File: src/rtl/button_event_arbiter_pkg.sv
// Shared types and constants for the button event arbiter and its
// round-robin selector.
package button_event_arbiter_pkg;

  typedef enum logic {
    ST_IDLE  = 1'b0,
    ST_OFFER = 1'b1
  } state_t;

  // Sample-tick divider for the board clock (1 ms at 100 MHz).
  localparam int DEFAULT_TICK_DIV = 100000;

  // Ceiling log2, never below 1 so single-bit fields stay legal.
  function automatic int clog2(input int n);
    int r;
    int v;
    r = 0;
    v = n - 1;
    while (v > 0) begin
      r++;
      v = v >> 1;
    end
    return (r < 1) ? 1 : r;
  endfunction

endpackage

File: src/rtl/button_event_arbiter_rr_select.sv
// Combinational round-robin pick: first set request after last_grant,
// wrapping modulo N.
module button_event_arbiter_rr_select
  import button_event_arbiter_pkg::*;
#(
  parameter int N    = 4,
  parameter int ID_W = clog2(N)
) (
  input  logic [N-1:0]    req,
  input  logic [ID_W-1:0] last_grant,
  output logic [ID_W-1:0] sel,
  output logic            any_req
);

  int   idx;
  logic found;

  always_comb begin
    sel   = '0;
    found = 1'b0;
    idx   = 0;
    for (int off = 1; off <= N; off++) begin
      idx = (int'(last_grant) + off) % N;
      if (!found && req[idx[ID_W-1:0]]) begin
        sel   = idx[ID_W-1:0];
        found = 1'b1;
      end
    end
  end

  assign any_req = |req;

endmodule

File: src/rtl/button_event_arbiter.sv
// Shares one command consumer between N push-button channels: latches
// press pulses as pending requests, grants them round-robin, paces debouncers.
//
//   state    | meaning
//   ---------+-----------------------------------------------------
//   ST_IDLE  | nothing offered; load the next pending channel if any
//   ST_OFFER | cmd_id offered with cmd_valid=1 until handshake
module button_event_arbiter
  import button_event_arbiter_pkg::*;
#(
  parameter  int N_BTN    = 4,
  parameter  int TICK_DIV = DEFAULT_TICK_DIV,
  parameter  int DROP_W   = 8,
  localparam int ID_W     = clog2(N_BTN)
) (
  input  logic              clk,
  input  logic              rst,
  input  logic [N_BTN-1:0]  btn_pulse,
  output logic              sample_tick,
  output logic              cmd_valid,
  input  logic              cmd_ready,
  output logic [ID_W-1:0]   cmd_id,
  output logic [N_BTN-1:0]  pending,
  output logic [DROP_W-1:0] drop_cnt
);

  localparam int CNT_W = clog2(TICK_DIV);

  state_t           state;
  logic [CNT_W-1:0] tick_cnt;
  logic [ID_W-1:0]  last_grant;
  logic [ID_W-1:0]  sel_id;
  logic             any_req;
  logic             load;
  logic [N_BTN-1:0] clear_mask;
  logic             drop_now;

  // The tick is registered one count early so it lines up with tick_cnt == TICK_DIV-1.
  always_ff @(posedge clk) begin
    if (!rst) begin
      tick_cnt    <= '0;
      sample_tick <= 1'b0;
    end else begin
      tick_cnt    <= (tick_cnt == CNT_W'(TICK_DIV - 1)) ? '0 : tick_cnt + CNT_W'(1);
      sample_tick <= (tick_cnt == CNT_W'(TICK_DIV - 2));
    end
  end

  button_event_arbiter_rr_select #(
    .N    (N_BTN),
    .ID_W (ID_W)
  ) u_rr_select (
    .req        (pending),
    .last_grant (last_grant),
    .sel        (sel_id),
    .any_req    (any_req)
  );

  assign load       = any_req && ((state == ST_IDLE) || cmd_ready);
  assign clear_mask = load ? (N_BTN'(1) << sel_id) : '0;
  assign drop_now   = |(btn_pulse & pending & ~clear_mask);

  // A pulse on the channel being loaded re-arms it rather than counting as a drop.
  always_ff @(posedge clk) begin
    if (!rst) begin
      pending  <= '0;
      drop_cnt <= '0;
    end else begin
      pending <= (pending & ~clear_mask) | btn_pulse;
      if (drop_now && (drop_cnt != {DROP_W{1'b1}}))
        drop_cnt <= drop_cnt + DROP_W'(1);
    end
  end

  always_ff @(posedge clk) begin
    if (!rst) begin
      state      <= ST_IDLE;
      cmd_valid  <= 1'b0;
      cmd_id     <= '0;
      last_grant <= ID_W'(N_BTN - 1);
    end else begin
      case (state)
        ST_IDLE: begin
          if (any_req) begin
            cmd_id     <= sel_id;
            last_grant <= sel_id;
            cmd_valid  <= 1'b1;
            state      <= ST_OFFER;
          end
        end
        ST_OFFER: begin
          if (cmd_ready) begin
            if (any_req) begin
              cmd_id     <= sel_id;
              last_grant <= sel_id;
            end else begin
              cmd_valid <= 1'b0;
              state     <= ST_IDLE;
            end
          end
        end
        default: begin
          cmd_valid <= 1'b0;
          state     <= ST_IDLE;
        end
      endcase
    end
  end

endmodule
File: config.mk
export PLATFORM = ihp-sg13g2
export DESIGN_NAME = button_event_arbiter
export DESIGN_NICKNAME = d
export VERILOG_FILES = /design/src/rtl/button_event_arbiter_pkg.sv /design/src/rtl/button_event_arbiter_rr_select.sv /design/src/rtl/button_event_arbiter.sv
export SDC_FILE = /design/constraint.sdc
export NUM_CORES = 1
export LEC_CHECK = 0
export ABC_CLOCK_PERIOD_IN_PS = 2080
export BUFFER_PORTS_ARGS = -buffer_cell sg13g2_buf_2
export CORE_MARGIN = 20
export CORE_UTILIZATION = 35
export CTS_CLUSTER_DIAMETER = 150
export DETAILED_ROUTE_END_ITERATION = 6
export HOLD_SLACK_MARGIN = 0.03
export PLACE_DENSITY_LB_ADDON = 0.3
export SYNTH_ARGS = -nofsm -noshare
export SYNTH_HDL_FRONTEND = slang
export SYNTH_HIERARCHICAL = 1
export SYNTH_SLANG_ARGS = --single-unit
File: constraint.sdc
create_clock -name clk -period 2.08 [get_ports clk]
set_input_delay 0.416 -clock clk [delete_from_list [all_inputs] [get_ports clk]]
set_output_delay 0.416 -clock clk [all_outputs]
set_load 0.1 [all_outputs]
==> results by group, run 1 <==
Timing
  • Least-Margin Pin Slew: ~340 ps
  • Final WS setup: between 200 and 300 ps
  • Max-slew violation count: 0
  • Final Cycle Share: 0.8648
  • Upper clock frequency limit: about 560 MHz
  • Unrepaired setup endpoints after global routing: false
  • Finish-stage setup viols: 0
  • Final Hold Fails: 0
  • Clock Skew: about 4.9 ps
  • Setup TNS: 0 ps
  • Slew headroom: 0.8650
  • Tmin final: about 1800 ps
  • Pins over their fanout limit: 0

Global route
  • Vias in the first global route: about 1500
  • Initial antenna violation count: 0
  • Total track usage: 0.04028
  • Global-route wire length before repair: about 8700 um
  • Grt ovf: 0
  • Largest net degree at the start of global routing: 9

Yosys
  • Syn Area/Cell: 16.88 um^2
  • Seq/Total Area, Yosys: 0.5173
  • Seq cells post-synth: 36
  • Gate Count Post-Synth: 202
  • Ys flop type: dfrbpq_1
  • Library cells used by synthesis: 33
  • Synth warnings: 4
  • Mapped cell area: approximately 3400 um^2

Floorplanning
  • CORE AREA: around 9300 um^2
  • Die ar.: slightly below 20000 um^2
  • Initial Util: 0.3666
  • Die Y: roughly 140 um
  • # rows: 25
  • Die Width: between 100 and 150 um
  • Num ports: 23
  • N_taps: 0

Drt
  • Routed WL: 5401 um
  • First DRT Iteration DRCs: 75
  • DRC viols: 0
  • Via density per instance: 5.389
  • Antenna-violating nets left: 0
  • Detailed-route via count: approximately 1500
  • DR WL/cell: roughly 20 um
  • First-pass iteration count of the detailed router: 4

CTS
  • CTS Sinks: 36
  • Clock Path Buffers: 2
  • H-tree depth: 3
  • Root buffer cell: buf_4
  • PostCTS Resize Cnt: 0
  • Clock Latency Late Sink: between 200 and 250 ps
  • Clock slew at reported path FFs: ~40 ps
  • Setup bufs post-CTS: 0
  • CTS Buf Count: 9
  • CTS tree: done
  • Hold buffers post-CTS: 0

Min path
  • Hold WC Path Type: reg -> reg

Critical path
  • Setup CP Type: reg -> reg
  • Worst r2r path cells: 9
  • Reg2Reg Setup Slack: 280 ps
  • CP required: approximately 2200 ps
  • Slowest cell on the critical path: a22oi_1
  • Crit end category: flip-flop
  • Worst R2R Start: pending[1]$_SDFF_PN0_
  • Worst Setup Start Kind: flip-flop
  • CP Max Fanout: 8
  • WP data arrival: 1910 ps
  • Setup crit start: pending[1]$_SDFF_PN0_
  • Worst path cell trace: nor2b_1 > a21oi_1 > o21ai_1 > nand3b_1 > nand4_1 > a22oi_1 > buf_2 > or3_1 > and3_1
  • Setup crit end: drop_cnt[6]$_SDFFE_PN0P_
  • RR Endpoint: drop_cnt[6]$_SDFFE_PN0P_
  • Slowest stage delay, CP: about 280 ps

Place
  • Worst slack at placement: ~370 ps
  • Port Buffers: 22
  • HPWL Detailed: approximately 4000 um
  • Gpl congestion: ~0.48
  • Placed cell area: between 3000 and 4000 um^2
  • Placed cells: around 260

Pwr
  • IR drop worst, VDD: around 2.5 mV
  • P_leak: 338.5 nW
  • P per Cell Area: about 370 nW/um^2

Cells and area
  • FILL cells: ~590
  • Layout cell share with drive strength beyond 1: 0.1527
  • Final Non-Filler Cells: ~280
  • Sequential cell area: ~1800 um^2
  • Final instance area: a little over 4000 um^2
  • Area taken by multi-input logic gates: between 1500 and 2000 um^2
  • Final core occ: 0.4340
  • N_diodes: 0
  • Nets@finish: 280
  • P&R area growth vs syn: 18.36%

Run status
  • Outcome: completed

Job
  • Number of max-cap violations: 0
==> worst min path at each step <==
stage,startpoint,endpoint,cells past startpoint
2_1_floorplan,tick_cnt[16]$_SDFF_PP0_,tick_cnt[16]$_SDFF_PP0_,2
3_3_place_gp,cmd_valid$_SDFFE_PN0P_,cmd_valid$_SDFFE_PN0P_,2
3_5_place_dp,cmd_valid$_SDFFE_PN0P_,cmd_valid$_SDFFE_PN0P_,2
4_1_cts,cmd_valid$_SDFFE_PN0P_,cmd_valid$_SDFFE_PN0P_,2
5_1_grt,cmd_valid$_SDFFE_PN0P_,cmd_valid$_SDFFE_PN0P_,2
6_report,cmd_valid$_SDFFE_PN0P_,cmd_valid$_SDFFE_PN0P_,2
==> final cells by class <==
class | count | area share
flip-flops and latches | 36 | 0.4371
multi-input cells | 152 | 0.3858
tie cells | 36 | 0.06475
repair buffers | 29 | 0.06250
clock buffers | 9 | 0.03237
inverters | 9 | 0.01214
clock inverters | 4 | 0.005396
==> synthesized netlist by cell type (2+ instances only) <==
| cell type | n | area (um^2) |
|---|---|---|
| or3_1 | 5 | 63.50 |
| nand4_1 | 11 | 119.8 |
| xnor2_1 | 5 | 72.58 |
| nand3_1 | 15 | 136.1 |
| nor2_1 | 24 | 174.2 |
| buf_2 | 2 | 18.14 |
| nand2b_1 | 3 | 27.22 |
| nor2b_1 | 2 | 18.14 |
| inv_1 | 9 | 48.99 |
| nand2_1 | 17 | 123.4 |
| nand3b_1 | 3 | 38.10 |
| dfrbpq_1 | 36 | 1764 |
| buf_1 | 2 | 14.52 |
| a21oi_2 | 3 | 43.55 |
| and2_1 | 5 | 45.36 |
| o21ai_1 | 11 | 99.79 |
| xor2_1 | 10 | 145.2 |
| nor4_1 | 2 | 21.77 |
| and4_1 | 3 | 43.55 |
| and3_1 | 4 | 50.80 |
| nor3_2 | 2 | 32.66 |
| a22oi_1 | 2 | 21.70 |
| a21oi_1 | 16 | 145.2 |
==> state kept, by name, summed over array words and instances, names as in the netlist <==
name         cells
cmd_id           2
cmd_valid        1
drop_cnt         8
last_grant       2
pending          4
sample_tick      1
state            1
tick_cnt        17
==> layer usage <==
layer   track usage  vias to the layer above  routed length [um]
Metal1            -                      843                   -
Metal2       0.1058                      624                3074
Metal3      0.06090                       15                2245
Metal4            0                        0                  81
Metal5            0                        -                   0
==> power by group <==
group / switching [mW] / internal [mW] / total (mW)
combinational: 0.132 / 0.0538 / 0.186
clock: 0.163 / 0.164 / 0.328
sequential: 0.0243 / 0.968 / 0.992
total: 0.320 / 1.19 / 1.51
==> logic make-up after synthesis <==
family          after synthesis  share of synthesized area
mux                           1                   0.005322
other cells                   1                   0.002129
buf+inv                      13                    0.02395
simple gates                103                     0.2927
xor+xnor                     15                    0.06387
compound gates               33                    0.09471
flops                        36                     0.5173
==> placed cells by master, fill, tap and decap left out, drive strengths merged <==
| cell type | Yosys | final |
|---|---|---|
| nor2 | 24 | 24 |
| tiehi | 1 | 36 |
| xnor2 | 5 | 5 |
| nor3 | 3 | 3 |
| nor2b | 3 | 3 |
| nor4 | 3 | 3 |
| and4 | 4 | 4 |
| and3 | 4 | 4 |
| dfrbpq | 36 | 36 |
| nand3b | 3 | 3 |
| xor2 | 10 | 10 |
| a21o | 1 | 1 |
| buf | 4 | 38 |
| or4 | 1 | 1 |
| mux2 | 1 | 1 |
| or3 | 6 | 6 |
| nand2b | 4 | 4 |
| a22oi | 2 | 2 |
| nand4 | 11 | 11 |
| nand3 | 15 | 15 |
| inv | 9 | 13 |
| and2 | 5 | 5 |
| o21ai | 11 | 11 |
| nand2 | 17 | 17 |
| a21oi | 19 | 19 |
==> worst max-delay path: cells and delay by family (launching register included) <==
kind | cells | cell delay (ps)
AO/OA/AOI/OAI | 3 | 570
AND/OR/NAND/NOR | 5 | 650
buffers and inverters | 1 | 190
flip-flops | 1 | 260
==> through the flow <==
| step | hold slack (ps) | power (mW) |
|---|---|---|
| floorplan | 275.6 | 1.144 |
| global placement | 282.6 | 1.185 |
| detailed placement | 285.4 | 1.187 |
| CTS | 299.0 | 1.526 |
| global route | 308.6 | 1.563 |
| finish | 293.8 | 1.506 |
(Power assumes the default switching activity.)
==> run 2: changes to the inputs <==
Settings changed: ABC_CLOCK_PERIOD_IN_PS 2080 to 1500.
Clock period 2.08 ns to 1.5 ns, I/O delays scaled along.
==> run 2 against run 1 <==
Via count increased by 5.7%. Die area unchanged. Maximum frequency increased by 21%. Highest routed layer unchanged. Setup slack got worse by 270 ps. Final area increased by 2.8%. Non-clock buffer count increased by 11. Critical path type unchanged. Largest cell class unchanged.
==> results by group, run 2 (same netlist as run 1, synthesis figures left out) <==
Drt
  • Antenna-violating nets left: 0 (unchanged)
  • DRC viols: 0 (unchanged)
  • First DRT Iteration DRCs: 94 (+25%)
  • First-pass iteration count of the detailed router: 4 (unchanged)
  • Via density per instance: 5.441 (+0.96%)
  • Detailed-route via count: 1567 (+5.7%)
  • Routed WL: 5341 um (-1.1%)
  • DR WL/cell: 18.55 um (-5.6%)

CTS
  • Root buffer cell: buf_4
  • H-tree depth: 3 (unchanged)
  • Clock Latency Late Sink: 220 ps (about the same)
  • CTS Buf Count: 9 (unchanged)
  • CTS tree: done
  • Clock Path Buffers: 2 (unchanged)
  • Clock slew at reported path FFs: 40 ps (about the same)
  • CTS Sinks: 36 (unchanged)
  • Hold buffers post-CTS: 0 (unchanged)

Cells and area
  • Top flop regs: tick_cnt (17), drop_cnt (8), pending (4)
  • FILL cells: 573 (-3.5%)
  • Layout cell share with drive strength beyond 1: 0.1736 (+0.02088)
  • Commonest non-fill, non-tap cell in the layout: tiehi
  • N_diodes: 0 (unchanged)
  • P&R area growth vs syn: 21.71%
  • Largest Register: tick_cnt
  • Max reg flops: 17 (unchanged)
  • Most frequent cells in the layout: tiehi (36), dfrbpq_1 (32), buf_2 (25), nor2_1 (24)
  • Nets@finish: 291 (+3.9%)

Floorplanning
  • Die Width: 138.7 um (unchanged)
  • Die ar.: 19240 um^2 (unchanged)
  • N_taps: 0 (unchanged)
  • Die Y: 138.7 um (unchanged)
  • Initial Util: 0.3666 (unchanged)
  • CORE AREA: 9299 um^2 (unchanged)
  • Num ports: 23 (unchanged)
  • # rows: 25 (unchanged)

Timing
  • Unrepaired setup endpoints after global routing: true
  • Tmin final: 1490 ps (-309.0 ps)
  • Upper clock frequency limit: 671.3 MHz (+21%)
  • Hold WS: 257.3 ps (-36.50 ps)
  • Clock Skew: 6.041 ps (+1.098 ps)
  • Pins over their fanout limit: 0 (unchanged)
  • Least-Margin Pin Slew: 333.5 ps (-5.079 ps)
  • Slew headroom: 0.8670 (+0.002026)
  • Final Cycle Share: 0.9931 (+0.1284)
  • Finish-stage setup viols: 0 (unchanged)
  • Final Hold Fails: 0 (unchanged)
  • Setup TNS: 0 ps (unchanged)
  • Max-slew violation count: 0 (unchanged)

Critical path
  • Setup CP Type: reg -> reg
  • Worst r2r path cells: 9 (unchanged)
  • Worst path cell trace: nor2b_2 > a21oi_2 > o21ai_1 > nand3b_1 > nand4_1 > a22oi_1 > buf_2 > or3_1 > and3_1
  • Reg2Reg Setup Slack: 10 ps (-270 ps)
  • WP data arrival: 1590 ps (-320 ps)
  • RR Endpoint: drop_cnt[6]$_SDFFE_PN0P_
  • Crit end category: flip-flop
  • Slowest cell on the critical path: dfrbpq_2
  • CP Max Fanout: 8 (unchanged)
  • Worst R2R Start: pending[1]$_SDFF_PN0_
  • Slowest stage delay, CP: 210 ps (-70 ps)
  • CP required: 1600 ps (-590 ps)
  • Worst Setup Start Kind: flip-flop

Pwr
  • IR drop worst, VDD: 2.447 mV (-1.0%)
  • P per Cell Area: 513.6 nW/um^2 (+38%)
  • P_leak: 334.6 nW (-1.2%)

Global route
  • Grt ovf: 0 (unchanged)
  • Global-route wire length before repair: 8812 um (+0.82%)
  • Total track usage: 0.04033 (+0.00005217)
  • Vias in the first global route: 1579 (+6.2%)
  • Initial antenna violation count: 0 (unchanged)
  • Largest net degree at the start of global routing: 9 (unchanged)

Min path
  • Hold WC Path Type: in -> reg
  • Hold path endpoint: pending[1]$_SDFF_PN0_
  • Hold_sp: btn_pulse[1]
  • Hold-critical path depth: 3 (+1)

Place
  • Port Buffers: 22 (unchanged)
  • HPWL Detailed: 4011 um (-0.26%)
  • Gpl congestion: 0.4675 (-1.7%)

Run status
  • Outcome: completed

Job
  • Number of max-cap violations: 0 (unchanged)
run 2: cell count changes in the layout (fill, tap and decap cells not counted), sizes merged:
| cell | delta |
|---|---|
| buf | +13 |
run 2: routing by layer:
| layer | wire [um] | track usage | share of wire | up-vias |
|---|---|---|---|---|
| Metal5 | 0 | 0 | 0 | - |
| Metal4 | 121 | 0 | 0.023 | 0 |
| Metal2 | 2929 | 0.1002 | 0.55 | 670 |
| Metal1 | - | - | - | 867 |
| Metal3 | 2290 | 0.06528 | 0.43 | 30 |
run 2: cell type report:
| cell class | instances | area (um^2) | area share |
|---|---|---|---|
| Clock buffer | 11 | 145.2 | 0.03498 |
| Timing Repair Buffer | 40 | 335.7 | 0.08089 |
| Clock inverter | 4 | 21.77 | 0.005247 |
| Multi-Input combinational cell | 152 | 1566 | 0.3774 |
| Inverter | 9 | 48.99 | 0.01181 |
| Sequential cell | 36 | 1771 | 0.4268 |
| Tie cell | 36 | 261.3 | 0.06296 |
run 2: what timing repair did:
action | in CTS | in global routing
setup buffers | 0 | 8
endpoints found under the setup margin | 1 | 7
gates resized for setup | 1 | 0
pin swaps | 1 | 7
run 2: stage by stage:
step                      cell area, um^2  instances  setup slack, ps  power, mW  utilization
after CTS                            4090        280            13.33      2.134       0.4398
after global routing                 4150        288           -120.6      2.222       0.4462
after global placement               3921        265            60.68      1.652       0.4217
after detailed placement             3921        265            7.380      1.657       0.4217
final                                4150        288            10.30      2.131       0.4462
after floorplan                      3678        237           -154.2      1.590            -
run 2: critical path: cells and delay by family (launching register included):
family	cells	cell delay (ps)
AOI/OAI and AO/OA	3	390
DFF	1	210
buffers and inverters	1	160
and+or+nand+nor	5	610
run 2: power breakdown:
| group | internal (mW) | switching (mW) | total (mW) |
|---|---|---|---|
| sequential | 1.35 | 0.0292 | 1.37 |
| combinational | 0.0868 | 0.196 | 0.282 |
| clock | 0.243 | 0.231 | 0.475 |
run 2: worst max-delay path by stage:
| stage | start | end | slack [ps] |
|---|---|---|---|
| after floorplan | pending[1]$_SDFF_PN0_ | drop_cnt[1]$_SDFFE_PN0P_ | -150 |
| after global placement | last_grant[1]$_SDFFE_PN1P_ | drop_cnt[6]$_SDFFE_PN0P_ | 60 |
| after detailed placement | last_grant[1]$_SDFFE_PN1P_ | drop_cnt[6]$_SDFFE_PN0P_ | 7 |
| after CTS | pending[1]$_SDFF_PN0_ | drop_cnt[6]$_SDFFE_PN0P_ | 10 |
| after global routing | pending[1]$_SDFF_PN0_ | drop_cnt[6]$_SDFFE_PN0P_ | -120 |
| final | pending[1]$_SDFF_PN0_ | drop_cnt[6]$_SDFFE_PN0P_ | 10 |
==> run 3: changes to the inputs <==
Settings changed: CORE_UTILIZATION 35 to 45.
==> run 3 against run 2 <==
Count of clock-buffer cells in the layout did not move. Non-clock buffer count fell by 3. Die area fell by 16%. Flip-flop and latch count did not move. Maximum frequency rose by 0.60%. Sequential power barely moved. Critical path depth did not move. Setup slack improved by 9.0 ps. Via count did not move. Critical endpoint unchanged.
==> results by group, run 3 (same netlist as run 1, synthesis figures left out) <==
Run status
  • Outcome: completed

Floorplanning
  • Die Width: 127.0 um (-8.4%)
  • Die Y: 127.0 um (-8.4%)
  • Die ar.: 16140 um^2 (-16%)
  • Initial Util: 0.4719 (+0.1052)
  • CORE AREA: 7225 um^2 (-22%)
  • # rows: 22 (-12%)
  • N_taps: 0 (unchanged)
  • Num ports: 23 (unchanged)

CTS
  • H-tree depth: 3 (unchanged)
  • CTS tree: done
  • Clock Path Buffers: 2 (unchanged)
  • CTS Sinks: 36 (unchanged)
  • Root buffer cell: buf_4
  • Clock slew at reported path FFs: 40 ps (about the same)
  • Hold buffers post-CTS: 0 (unchanged)
  • Clock Latency Late Sink: 230 ps (about the same)
  • CTS Buf Count: 9 (unchanged)

Place
  • HPWL Detailed: 4015 um (+0.10%)
  • Gpl congestion: 0.4531 (-3.1%)
  • Worst slack at placement: 0.7738 ps (-6.606 ps)
  • Port Buffers: 22 (unchanged)

Pwr
  • Overall Power: 2.131 mW (about the same)
  • P_leak: 210.0 nW (-37%)
  • IR drop worst, VDD: 2.968 mV (+21%)
  • P per Cell Area: 515.9 nW/um^2 (+0.45%)

Cells and area
  • Most frequent cells in the layout: tiehi (36), dfrbpq_1 (32), buf_2 (24), nor2_1 (23), nand2_1 (17)
  • Commonest non-fill, non-tap cell in the layout: tiehi
  • P&R area growth vs syn: 21.13%
  • Top flop regs: tick_cnt (17), drop_cnt (8), pending (4)
  • Max reg flops: 17 (unchanged)
  • Layout cell share with drive strength beyond 1: 0.1754 (+0.001827)
  • N_diodes: 0 (unchanged)
  • Nets@finish: 288 (-1.0%)
  • FILL cells: 395 (-31%)
  • Largest Register: tick_cnt

Critical path
  • Setup CP Type: reg -> reg
  • Worst r2r path cells: 9 (unchanged)
  • Crit end category: flip-flop
  • WP data arrival: 1590 ps (about the same)
  • CP Max Fanout: 8 (unchanged)
  • CP required: 1610 ps (about the same)
  • Worst Setup Start Kind: flip-flop

Drt
  • Metal4 routed WL: 121 um (unchanged)
  • Via density per instance: 5.498 (+1.1%)
  • DR WL/cell: 19.17 um (+3.4%)
  • WL Metal3: 2402 um (+4.9%)
  • Routed WL: 5463 um (+2.3%)
  • First DRT Iteration DRCs: 109 (+16%)
  • First-pass iteration count of the detailed router: 4 (unchanged)
  • Wl on Metal2: 2940 um (+0.38%)
  • DRC viols: 0 (unchanged)
  • Detailed-route via count: 1567 (unchanged)
  • Antenna-violating nets left: 0 (unchanged)

Timing
  • Least-Margin Pin Slew: 351.1 ps (+17.59 ps)
  • Tmin final: 1481 ps (-8.955 ps)
  • Finish-stage setup viols: 0 (unchanged)
  • Upper clock frequency limit: 675.3 MHz (+0.60%)
  • Final WS setup: 19.25 ps (+8.955 ps)
  • Slew headroom: 0.8600 (-0.007017)
  • Clock Skew: 4.903 ps (-1.139 ps)
  • Unrepaired setup endpoints after global routing: true
  • Final Hold Fails: 0 (unchanged)
  • Pins over their fanout limit: 0 (unchanged)
  • Max-slew violation count: 0 (unchanged)
  • Final Cycle Share: 0.9872 (-0.005970)

Global route
  • Vias in the first global route: 1598 (+1.2%)
  • Largest net degree at the start of global routing: 9 (unchanged)
  • Initial antenna violation count: 0 (unchanged)
  • Global-route wire length before repair: 8956 um (+1.6%)
  • Total track usage: 0.05027 (+0.009940)
  • Grt ovf: 0 (unchanged)

Min path
  • Hold-critical path depth: 3 (unchanged)
  • Hold WC Path Type: in -> reg

Job
  • Number of max-cap violations: 0 (unchanged)
-- run 3: changes by cell type in the layout (fill, tap and decap cells not counted) --
| cell | before | now |
|---|---|---|
| nor2_2 | 0 | 1 |
| buf_1 | 17 | 15 |
| buf_2 | 25 | 24 |
| nor2_1 | 24 | 23 |
-- run 3: routing by layer --
| metal | vias up | part of all wire | GRT usage |
|---|---|---|---|
| Metal1 | 864 | - | - |
| Metal2 | 673 | 0.54 | 0.1260 |
| Metal3 | 30 | 0.44 | 0.08070 |
| Metal4 | 0 | 0.022 | 0 |
| Metal5 | - | 0 | 0 |
-- run 3: worst paths after layout --
path	startpoint	end	slack [ps]
hold / removal	btn_pulse[3]	pending[3]$_SDFF_PN0_	260
setup reg to reg	pending[1]$_SDFF_PN0_	drop_cnt[6]$_SDFFE_PN0P_	20
setup / recovery	pending[1]$_SDFF_PN0_	drop_cnt[6]$_SDFFE_PN0P_	20
hold reg to reg	cmd_valid$_SDFFE_PN0P_	cmd_valid$_SDFFE_PN0P_	300
-- run 3: cell type report --
cell class / instances / area [um^2] / area share
Tie cell: 36 / 261.3 / 0.06327
Multi-Input combinational cell: 152 / 1569 / 0.3801
Sequential cell: 36 / 1771 / 0.4288
Inverter: 9 / 48.99 / 0.01186
Clock buffer: 11 / 145.2 / 0.03515
Clock inverter: 4 / 21.77 / 0.005272
Timing Repair Buffer: 37 / 312.1 / 0.07557
-- run 3: what timing repair did --
action	in CTS	in global routing
setup endpoints to repair	1	8
pin swaps	1	5
setup buffers	1	5
gates resized for setup	0	3
-- run 3: power breakdown --
group | switching [mW] | internal, mW
clock network | 0.233 | 0.243
logic | 0.193 | 0.0857
registers | 0.0309 | 1.35
-- run 3: critical path: stages (launching register included) --
cell	delay [ps]
dfrbpq_2	210
nor2b_2	130
a21oi_2	40
o21ai_1	200
nand3b_1	130
nand4_1	120
a22oi_1	170
buf_2	150
or3_1	100
and3_1	110
-- run 3: through the flow --
| stage | util | hold slack (ps) | TNS, ps | std cells | instance area, um^2 |
|---|---|---|---|---|---|
| finish | 0.5716 | 262.0 | 0 | 285 | 4130 |
| global route | 0.5716 | 249.2 | -379.6 | 285 | 4130 |
| CTS | 0.5655 | 255.0 | 0 | 280 | 4086 |
| detailed placement | 0.5414 | 283.3 | 0 | 264 | 3912 |
| global placement | 0.5414 | 285.2 | 0 | 264 | 3912 |
| floorplan | - | 275.6 | -1187 | 237 | 3678 |
